[src/rtl/flash_dma_mc.sv]
// ---------------------------------------------------------------------------
// flash_dma_mc
//
// Multi-channel flash-to-PSRAM DMA engine. NUM_CH independent descriptor
// channels share one transfer engine. Pending channels are served in
// round-robin order. Each channel can run in byte mode or in 16-bit word-pack
// mode. The engine sits between the flash controller (byte stream) and the
// PSRAM wrapper (16-bit write port). It preloads ROM, charset and colour
// images into PSRAM at boot and on demand.
//
// Ports
//   clk, reset_n        system clock, asynchronous active-low reset
//   ch_src_addr         per-channel flash byte source address (24 bits each)
//   ch_dst_addr         per-channel PSRAM byte destination address (22 bits each)
//   ch_length           per-channel byte count (LEN_W bits each)
//   ch_word_mode        per-channel: 1 = pack byte pairs into 16-bit writes
//   ch_start            per-channel 1-cycle request pulse
//   ch_busy             per-channel pending-or-active flag
//   ch_done             per-channel 1-cycle completion pulse
//   flash_addr          flash read start address
//   flash_req_r_addr    pulse: start a read at flash_addr
//   flash_req_r_next    pulse: fetch the next sequential byte
//   flash_d_ready       pulse from flash: flash_d_out valid
//   flash_d_out         flash read data
//   psram_w_strobe      1-cycle PSRAM write pulse
//   psram_addr          PSRAM byte address
//   psram_d_in          PSRAM write data
//   psram_byte_write    1 = single-byte write
//   psram_busy          PSRAM controller busy
//   ch_checksum         per-channel 16-bit byte sum (FLASH_DMA_CHECKSUM_EN only)
//
// Optional feature macro: FLASH_DMA_CHECKSUM_EN
// ---------------------------------------------------------------------------
module flash_dma_mc #(
  parameter int NUM_CH = 2,
  parameter int LEN_W  = 16
) (
  input  logic                    clk,
  input  logic                    reset_n,
  input  logic [NUM_CH*24-1:0]    ch_src_addr,
  input  logic [NUM_CH*22-1:0]    ch_dst_addr,
  input  logic [NUM_CH*LEN_W-1:0] ch_length,
  input  logic [NUM_CH-1:0]       ch_word_mode,
  input  logic [NUM_CH-1:0]       ch_start,
  output logic [NUM_CH-1:0]       ch_busy,
  output logic [NUM_CH-1:0]       ch_done,
  output logic [23:0]             flash_addr,
  output logic                    flash_req_r_addr,
  output logic                    flash_req_r_next,
  input  logic                    flash_d_ready,
  input  logic [7:0]              flash_d_out,
  output logic                    psram_w_strobe,
  output logic [21:0]             psram_addr,
  output logic [15:0]             psram_d_in,
  output logic                    psram_byte_write,
  input  logic                    psram_busy
`ifdef FLASH_DMA_CHECKSUM_EN
  ,
  output logic [NUM_CH*16-1:0]    ch_checksum
`endif
);

  localparam int CH_W = (NUM_CH > 1) ? $clog2(NUM_CH) : 1;

  typedef enum logic [2:0] {
    S_IDLE,
    S_FL_ADDR,
    S_FL_WAIT,
    S_ASSEMBLE,
    S_PS_WRITE,
    S_PS_WAIT,
    S_FL_NEXT,
    S_DONE
  } state_t;

  state_t            state_q, state_d;
  logic [NUM_CH-1:0] pending_q, pending_d;
  logic [CH_W-1:0]   rr_q, rr_d;
  logic [CH_W-1:0]   grant_q, grant_d;
  logic [23:0]       src_q, src_d;
  logic [21:0]       dst_q, dst_d;
  logic [LEN_W-1:0]  rem_q, rem_d;
  logic              word_q, word_d;
  logic              have_lo_q, have_lo_d;
  logic [7:0]        lo_q, lo_d;
  logic [7:0]        data_q, data_d;
  logic              grace_q, grace_d;

  logic [23:0]       flash_addr_q, flash_addr_d;
  logic              flash_req_r_addr_q, flash_req_r_addr_d;
  logic              flash_req_r_next_q, flash_req_r_next_d;
  logic              psram_w_strobe_q, psram_w_strobe_d;
  logic [21:0]       psram_addr_q, psram_addr_d;
  logic [15:0]       psram_d_in_q, psram_d_in_d;
  logic              psram_byte_write_q, psram_byte_write_d;
  logic [NUM_CH-1:0] ch_done_q, ch_done_d;

`ifdef FLASH_DMA_CHECKSUM_EN
  logic [NUM_CH-1:0][15:0] csum_q, csum_d;
`else
  // Checksum disabled: no per-channel sum registers and no adder.
`endif

  // Unpack the flat descriptor buses so the granted channel can be selected
  // with a narrow index.
  logic [23:0]      src_arr [NUM_CH];
  logic [21:0]      dst_arr [NUM_CH];
  logic [LEN_W-1:0] len_arr [NUM_CH];

  for (genvar i = 0; i < NUM_CH; i++) begin : g_unpack
    assign src_arr[i] = ch_src_addr[i*24 +: 24];
    assign dst_arr[i] = ch_dst_addr[i*22 +: 22];
    assign len_arr[i] = ch_length[i*LEN_W +: LEN_W];
  end

  // Next-state logic: start capture, round-robin arbitration and the
  // transfer sequencer.
  always_comb begin
    int              idx;
    logic [CH_W-1:0] cand;
    logic            found;
    logic [CH_W-1:0] sel;

    idx                = 0;
    cand               = '0;
    found              = 1'b0;
    sel                = '0;

    state_d            = state_q;
    rr_d               = rr_q;
    grant_d            = grant_q;
    src_d              = src_q;
    dst_d              = dst_q;
    rem_d              = rem_q;
    word_d             = word_q;
    have_lo_d          = have_lo_q;
    lo_d               = lo_q;
    data_d             = data_q;
    grace_d            = grace_q;
    flash_addr_d       = flash_addr_q;
    flash_req_r_addr_d = 1'b0;
    flash_req_r_next_d = 1'b0;
    psram_w_strobe_d   = 1'b0;
    psram_addr_d       = psram_addr_q;
    psram_d_in_d       = psram_d_in_q;
    psram_byte_write_d = psram_byte_write_q;
    ch_done_d          = '0;
`ifdef FLASH_DMA_CHECKSUM_EN
    csum_d             = csum_q;
`endif

    // A start on an already pending channel changes nothing, so OR-ing is
    // enough to ignore it.
    pending_d = pending_q | ch_start;

    // Lowest-index pending channel at or after the round-robin pointer.
    for (int k = 0; k < NUM_CH; k++) begin
      idx = int'(rr_q) + k;
      if (idx >= NUM_CH) idx = idx - NUM_CH;
      cand = CH_W'(idx);
      if (!found && pending_q[cand]) begin
        found = 1'b1;
        sel   = cand;
      end
    end

    case (state_q)
      S_IDLE: begin
        if (found) begin
          grant_d   = sel;
          src_d     = src_arr[sel];
          dst_d     = dst_arr[sel];
          rem_d     = len_arr[sel];
          // An odd destination cannot take aligned word writes, so the whole
          // channel runs in byte mode.
          word_d    = ch_word_mode[sel] & ~dst_arr[sel][0];
          have_lo_d = 1'b0;
`ifdef FLASH_DMA_CHECKSUM_EN
          csum_d[sel] = 16'h0000;
`endif
          state_d   = (len_arr[sel] == '0) ? S_DONE : S_FL_ADDR;
        end
      end

      S_FL_ADDR: begin
        flash_addr_d       = src_q;
        flash_req_r_addr_d = 1'b1;
        state_d            = S_FL_WAIT;
      end

      S_FL_WAIT: begin
        if (flash_d_ready) begin
          data_d  = flash_d_out;
          rem_d   = rem_q - LEN_W'(1);
`ifdef FLASH_DMA_CHECKSUM_EN
          csum_d[grant_q] = csum_q[grant_q] + {8'h00, flash_d_out};
`endif
          state_d = S_ASSEMBLE;
        end
      end

      S_ASSEMBLE: begin
        // rem_q already counts the byte just captured, so rem_q==0 with no
        // low byte held means this is an odd tail byte.
        if (!word_q || (!have_lo_q && rem_q == '0)) begin
          psram_addr_d       = dst_q;
          psram_d_in_d       = {data_q, data_q};
          psram_byte_write_d = 1'b1;
          dst_d              = dst_q + 22'd1;
          state_d            = S_PS_WRITE;
        end else if (!have_lo_q) begin
          lo_d      = data_q;
          have_lo_d = 1'b1;
          state_d   = S_FL_NEXT;
        end else begin
          psram_addr_d       = dst_q;
          psram_d_in_d       = {data_q, lo_q};
          psram_byte_write_d = 1'b0;
          dst_d              = dst_q + 22'd2;
          have_lo_d          = 1'b0;
          state_d            = S_PS_WRITE;
        end
      end

      S_PS_WRITE: begin
        if (!psram_busy) begin
          psram_w_strobe_d = 1'b1;
          grace_d          = 1'b1;
          state_d          = S_PS_WAIT;
        end
      end

      S_PS_WAIT: begin
        // The PSRAM wrapper raises busy one cycle after the strobe, so the
        // first cycle here is skipped before trusting psram_busy.
        if (grace_q) begin
          grace_d = 1'b0;
        end else if (!psram_busy) begin
          state_d = (rem_q == '0) ? S_DONE : S_FL_NEXT;
        end
      end

      S_FL_NEXT: begin
        flash_req_r_next_d = 1'b1;
        state_d            = S_FL_WAIT;
      end

      S_DONE: begin
        ch_done_d[grant_q] = 1'b1;
        pending_d[grant_q] = 1'b0;
        if (grant_q == CH_W'(NUM_CH - 1)) rr_d = '0;
        else                              rr_d = grant_q + 1'b1;
        state_d = S_IDLE;
      end

      default: state_d = S_IDLE;
    endcase
  end

  // State and registered outputs; reset aborts any transfer immediately.
  always_ff @(posedge clk or negedge reset_n) begin
    if (!reset_n) begin
      state_q            <= S_IDLE;
      pending_q          <= '0;
      rr_q               <= '0;
      grant_q            <= '0;
      src_q              <= '0;
      dst_q              <= '0;
      rem_q              <= '0;
      word_q             <= 1'b0;
      have_lo_q          <= 1'b0;
      lo_q               <= '0;
      data_q             <= '0;
      grace_q            <= 1'b0;
      flash_addr_q       <= '0;
      flash_req_r_addr_q <= 1'b0;
      flash_req_r_next_q <= 1'b0;
      psram_w_strobe_q   <= 1'b0;
      psram_addr_q       <= '0;
      psram_d_in_q       <= '0;
      psram_byte_write_q <= 1'b0;
      ch_done_q          <= '0;
`ifdef FLASH_DMA_CHECKSUM_EN
      csum_q             <= '0;
`endif
    end else begin
      state_q            <= state_d;
      pending_q          <= pending_d;
      rr_q               <= rr_d;
      grant_q            <= grant_d;
      src_q              <= src_d;
      dst_q              <= dst_d;
      rem_q              <= rem_d;
      word_q             <= word_d;
      have_lo_q          <= have_lo_d;
      lo_q               <= lo_d;
      data_q             <= data_d;
      grace_q            <= grace_d;
      flash_addr_q       <= flash_addr_d;
      flash_req_r_addr_q <= flash_req_r_addr_d;
      flash_req_r_next_q <= flash_req_r_next_d;
      psram_w_strobe_q   <= psram_w_strobe_d;
      psram_addr_q       <= psram_addr_d;
      psram_d_in_q       <= psram_d_in_d;
      psram_byte_write_q <= psram_byte_write_d;
      ch_done_q          <= ch_done_d;
`ifdef FLASH_DMA_CHECKSUM_EN
      csum_q             <= csum_d;
`endif
    end
  end

  assign ch_busy          = pending_q;
  assign ch_done          = ch_done_q;
  assign flash_addr       = flash_addr_q;
  assign flash_req_r_addr = flash_req_r_addr_q;
  assign flash_req_r_next = flash_req_r_next_q;
  assign psram_w_strobe   = psram_w_strobe_q;
  assign psram_addr       = psram_addr_q;
  assign psram_d_in       = psram_d_in_q;
  assign psram_byte_write = psram_byte_write_q;
`ifdef FLASH_DMA_CHECKSUM_EN
  assign ch_checksum      = csum_q;
`endif

endmodule

[config.mk]
export PLATFORM = ihp-sg13g2
export DESIGN_NAME = flash_dma_mc
export DESIGN_NICKNAME = d
export VERILOG_FILES = /design/src/rtl/flash_dma_mc.sv
export SDC_FILE = /design/constraint.sdc
export NUM_CORES = 1
export LEC_CHECK = 0
export ABC_AREA = 1
export BUFFER_PORTS_ARGS = -buffer_cell sg13g2_buf_2
export CAP_MARGIN = 20
export CORE_UTILIZATION = 40
export CTS_CLUSTER_DIAMETER = 100
export DETAILED_ROUTE_END_ITERATION = 8
export PLACE_DENSITY = 0.61
export SYNTH_ARGS = -nofsm -noshare
export SYNTH_HDL_FRONTEND = slang
export SYNTH_SLANG_ARGS = --single-unit
[constraint.sdc]
create_clock -name clk -period 2.6 [get_ports clk]
set_input_delay 0.78 -clock clk [delete_from_list [all_inputs] [get_ports clk]]
set_output_delay 0.78 -clock clk [all_outputs]
set_load 0.02 [all_outputs]
==> results of run 1 <==
power by group through the flow:
stage | sequential, mW | clock (mW) | combinational (mW)
2_1_floorplan | 5.41 | 0 | 2.12
3_3_place_gp | 5.21 | 0 | 3.58
3_5_place_dp | 5.22 | 0 | 3.60
4_1_cts | 5.20 | 2.67 | 3.62
5_1_grt | 5.27 | 2.77 | 4.04
6_report | 5.19 | 2.63 | 3.58
layer usage:
layer	track usage	share of wire	vias up	wire length, µm
Metal5	0	0	-	0
Metal4	0	0.010	0	304
Metal3	0.135	0.46	55	13800
Metal2	0.195	0.53	3019	15800
Metal1	-	-	3666	-
cells by family (layout without fill, tap and decap cells):
group | after synthesis | count (layout)
and+or+nand+nor | 283 | 283
AOI/OAI and AO/OA | 255 | 255
DFF | 156 | 156
buffers and inverters | 149 | 467
muxes | 22 | 22
xor gates and xnor gates | 3 | 3
state kept, by name, indices dropped and copies added, names as in the netlist, 8 cells and up:
signal,count
psram_d_in,16
flash_addr,24
data_q,8
dst_q,22
psram_addr,22
rem_q,16
src_q,24
lo_q,8
metrics by stage:
stage | util | setup WS [ns] | setup TNS [ns]
floorplan | - | 0.600 | 0
global placement | 0.477 | 0.255 | 0
detailed placement | 0.477 | 0.169 | 0
CTS | 0.522 | 0.148 | 0
global route | 0.524 | -0.00849 | -0.0166
finish | 0.524 | 0.178 | 0
cells in the mapped netlist, types with 2 or more instances:
cell type	n	area share
buf_4	2	0.0021
xnor2_1	3	0.0032
nor3_2	4	0.0048
nor4_1	2	0.0016
a21o_1	3	0.0028
nand2_1	121	0.064
and2_1	4	0.0026
buf_2	6	0.0040
nand3_1	32	0.021
inv_1	100	0.040
nand4_1	5	0.0040
buf_1	41	0.022
nand2_2	3	0.0024
dfrbpq_1	156	0.56
nor2_2	3	0.0024
mux2_1	22	0.029
a21oi_1	108	0.071
a22oi_1	48	0.038
a21oi_2	2	0.0021
nand2b_1	23	0.015
o21ai_1	94	0.062
nor2b_1	5	0.0033
nor2_1	65	0.034
nor3_1	12	0.0079
worst reg2reg max path, delay by kind of cell (launching register included):
family	cells	stage delay [ns]
and+or+nand+nor	18	2.04
DFF	1	0.19
AOI/OAI and AO/OA	1	0.06
cell type report:
class / count / area (µm²)
Timing Repair Buffer: 314 / 2700
Multi-Input combinational cell: 563 / 5160
Clock buffer: 49 / 1500
Sequential cell: 156 / 7640
Clock inverter: 4 / 21.8
Fill cell: 1970 / 16000
Inverter: 100 / 544
path summary, 6_finish.rpt:
check / to / slack [ns] / cells after the start
min in group asynchronous: src_q[18] / 0.69 / 1
max in group asynchronous: psram_addr[20] / 1.22 / 4
worst max-delay path: dst_q[19] / 0.18 / 19
worst min register to register: ch_done[0] / 0.28 / 1
worst min-delay path: ch_done[0] / 0.28 / 1
worst max register to register: dst_q[19] / 0.18 / 19
==> impl_metrics.ini, run 1 <==
[power_and_ir_drop]
powerDensity_nw_per_um2 = 649
internal_power_mw = 8.04
combPwrFrac = 0.314
switching_share = 0.295
p_seq_frac = 0.455
clockPowerShare = 0.230
peakVddDrop_mv = 6.71
fin_total_pwr_mw = 11.4
p_leak_nw = 1100
power.switching_mw = 3.36

[worst_setup_path]
path_delay_family = simple AND/OR/NAND/NOR gates
r2r-start = rem_q[0]
timing.critical_path.buf_inv = 0
required_ns = 2.85
worstSetupPathType = reg2reg
end_kind = flip-flop
slowest_stage = nand4_1
cp.arrival_ns = 2.67
cp_cell_sequence = nor2_2 -> nand4_1 -> nor3_2 -> nand3_1 -> nor3_2 -> nand3_1 -> nor3_2 -> nand3_1 -> nand2_2 -> nand2_2 -> nand3_1 -> nor3_2 -> nand3_1 -> nor2_2 -> nand2b_2 -> nor2b_2 -> nor2_2 -> nand2_1 -> a21oi_2
cp-startpoint = rem_q[0]
timing.critical_path.mode_cell = nand3_1
start_kind = flip-flop
cpPeakStageDelay_ns = 0.21
path_max_fanout = 8

[logic_synthesis]
syn-num-nets = 1008
yosys_warnings = 1
synth.avg_cell_area_um2 = 15.8
synth_cell_types = 28
yosys.area_share.simple = 0.167
syn_area_um2 = 13700
yosysSeqAreaShare = 0.557
ys.flop_type = dfrbpq_1
synthCells = 868
synth_xor_area_frac = 0.00317
synth_compound_area_frac = 0.176
synthMuxAreaShare = 0.0291
synth_comb_area_leader = compound AO/OA/AOI/OAI gates
synth-seq-cells = 156

[placement]
gp_congestion = 0.547
place_hpwl_mm = 23.9
port_buffers = 209
postPlaceCellArea_um2 = 16000
dp.cells = 1125

[floorplan]
pin_count = 210
initial_utilization = 0.410
dieHeight_um = 220
n_tap_cell = 0
core-area_um2 = 33500
die_area_um2 = 48500
rows = 48
fp.dieW_um = 220

[layout]
fin_cells = 1186
final_common_cell = buf_2
drive_above_1_share = 0.235
finalNetCount = 1324
num_antenna_cells = 0
fin_area_um2 = 17600
syn2layout_area_growth_pct = 28.0
layout_common_cells = buf_2 (211), dfrbpq_1 (156), nand2_1 (121), a21oi_1 (108), inv_1 (104)

[detailed_routing]
post_drt_wl_per_cell_um = 25.3
drt_iter0_drc = 254
dr.pass1.iters = 6
routed_via_density = 5.68
finalWirelength_mm = 30.0
drc = 0
postRouteAntennaNets = 0
routed-via-count = 6740

[flow_run]
drv_cap = 0

[clock_network]
clk-insertion-delay-late_ns = 0.37
cts_tree = built
hold_buffers = 0
clk_pin_slew_worst_paths_ns = 0.02
cts_buffers = 49
htreeDepth = 5
cts_sinks = 156
root_buffer = buf_8
cts_resized = 0
cts_setup_buffers = 0
cts_buffer_depth = 3

[global_route]
track_usage = 0.0811
grt_pass1_wl_mm = 45.6
grt_pass1_vias = 6913
grt_antenna_before_repair = 0
grt_start_max_net_pins = 17
grt_overflow = 0

[timing]
slew_headroom = 0.842
hold_slack_ns = 0.283
fin_crit_sh = 0.932
skew_ns = 0.00709
hold_viol = 0
fanout_violations = 1
worst_pin_slew_ns = 0.396
drv_slew = 0
setup_viol = 0
layout_min_cycle_time_ns = 2.42
fmax_mhz = 413

[status]
violations = max-fanout violations
status = finished, violations left

[hold_path]
min-delay-start = grant_q
hold_path.class = reg2reg
(Power assumes the default switching activity.)
==> run 2, diff against run 1 <==
--- a/config.mk
+++ b/config.mk
@@ -8,10 +8,14 @@
 export ABC_AREA = 1
 export BUFFER_PORTS_ARGS = -buffer_cell sg13g2_buf_2
 export CAP_MARGIN = 20
-export CORE_UTILIZATION = 40
+export CELL_PAD_IN_SITES_DETAIL_PLACEMENT = 1
+export CELL_PAD_IN_SITES_GLOBAL_PLACEMENT = 2
+export CORE_MARGIN = 24
+export CORE_UTILIZATION = 34
 export CTS_CLUSTER_DIAMETER = 100
 export DETAILED_ROUTE_END_ITERATION = 8
-export PLACE_DENSITY = 0.61
+export PLACE_DENSITY = 0.78
+export RECOVER_POWER = 25
 export SYNTH_ARGS = -nofsm -noshare
 export SYNTH_HDL_FRONTEND = slang
 export SYNTH_SLANG_ARGS = --single-unit
==> impl_metrics.ini, run 2 (synthesis results as in run 1) <==
[status]
status = finished, violations left
violations = max-fanout violations

[detailed_routing]
routed-via-count = 6845
wl_metal3_mm = 16.7
drt-metal2-wl_mm = 17.9
post_drt_wl_per_cell_um = 29.2
routed_via_density = 5.77
highest_layer = Metal4
wl_metal4_um = 133
finalWirelength_mm = 34.7
dr.pass1.iters = 4
postRouteAntennaNets = 0
drt_iter0_drc = 206
drc = 0

[power_and_ir_drop]
fin_total_pwr_mw = 11.5
peakVddDrop_mv = 7.99
p_leak_nw = 1370
powerDensity_nw_per_um2 = 655

[global_route]
grt_pass1_vias = 7510
grt_pass1_wl_mm = 52.1
track_usage = 0.0732
grt_overflow = 0
grt_antenna_before_repair = 0
grt_start_max_net_pins = 17

[layout]
multiInputGateArea_um2 = 5160
drive_above_1_share = 0.233
fillers = 2785
finalNetCount = 1325
layout_common_cells = buf_2 (210), dfrbpq_1 (156), nand2_1 (121), a21oi_1 (108), inv_1 (104)
syn2layout_area_growth_pct = 28.1
regArea_um2 = 7640
final_common_cell = buf_2
num_antenna_cells = 0

[timing]
layout_min_cycle_time_ns = 2.34
hold_viol = 0
fmax_mhz = 428
skew_ns = 0.00511
drv_slew = 0
fin_crit_sh = 0.899
setup_slack_ns = 0.262
setup_viol = 0
tns_ns = 0
slew_headroom = 0.838
worst_pin_slew_ns = 0.407
fanout_violations = 1

[clock_network]
cts_sinks = 156
cts_resized = 0
htreeDepth = 5
root_buffer = buf_8
clk-insertion-delay-late_ns = 0.37
cts_tree = built
clk_pin_slew_worst_paths_ns = 0.03
cts_buffers = 49
cts_buffer_depth = 3

[flow_run]
drv_cap = 0

[placement]
port_buffers = 209
place_hpwl_mm = 28.1
dp_slack_ns = 0.242
gp_congestion = 0.574

[floorplan]
pin_count = 210
rows = 52
n_tap_cell = 0
core-area_um2 = 39400
fp.dieW_um = 249
dieHeight_um = 249
die_area_um2 = 62000
initial_utilization = 0.348

[worst_setup_path]
r2r.worst_path.cells = 16
end_kind = flip-flop
start_kind = flip-flop
worstSetupPathType = reg2reg
path_max_fanout = 8
cp.arrival_ns = 2.58
r2r_slack_ns = 0.26
required_ns = 2.84

[hold_path]
hold_depth = 2
hold_path.class = reg2reg
## run 2: through the flow
stage / std cells / instance area (µm²) / utilization / hold WS [ns]
finish: 1187 / 17600 / 0.446 / 0.283
global route: 1187 / 17600 / 0.446 / 0.303
CTS: 1182 / 17600 / 0.445 / 0.288
detailed placement: 1129 / 16000 / 0.406 / 0.280
global placement: 1129 / 16000 / 0.406 / 0.277
floorplan: 868 / 13700 / - / 0.252
## run 2: repair_timing
item / CTS / global route
hold buffers: 0 / 0
endpoints found under the setup margin: 0 / 15
setup buffers: 0 / 5
## run 2: power by group
group | switching (mW) | internal [mW]
registers | 0.350 | 4.85
clock network | 0.823 | 1.83
logic | 2.31 | 1.36
total | 3.48 | 8.04
## run 2: critical path, stage by stage (launching register included)
cell and delay [ns]:
dfrbpq_1 0.20, nor2_2 0.11, nand4_1 0.22, nor3_2 0.15, nand3_1 0.15, nor3_2 0.12
nand3_1 0.14, nor3_2 0.16, nand3_1 0.11, nand2_2 0.09, inv_1 0.06, nand3_1 0.07
buf_1 0.16, buf_1 0.17, buf_1 0.18, nand2_1 0.08, o21ai_1 0.04
## run 2: routing by layer
metal   GRT usage  vias up
Metal1          -     3664
Metal2      0.170     3162
Metal3      0.127       19
Metal4          0        0
Metal5          0        -
## run 2: final cells by class
cell class / count / share of cell area
flip-flops and latches: 156 / 0.435
clock inverters: 4 / 0.00124
inverters: 100 / 0.0310
multi-input cells: 563 / 0.294
repair buffers: 315 / 0.154
clock buffers: 49 / 0.0855
## run 2: final timing paths
check,startpoint,end
min in group asynchronous,reset_n,psram_d_in[5]
hold / removal,flash_addr[7],flash_addr[7]
setup / recovery,rem_q[0],lo_q[2]
setup reg to reg,rem_q[0],lo_q[2]
hold reg to reg,flash_addr[7],flash_addr[7]
max in group asynchronous,reset_n,psram_w_strobe
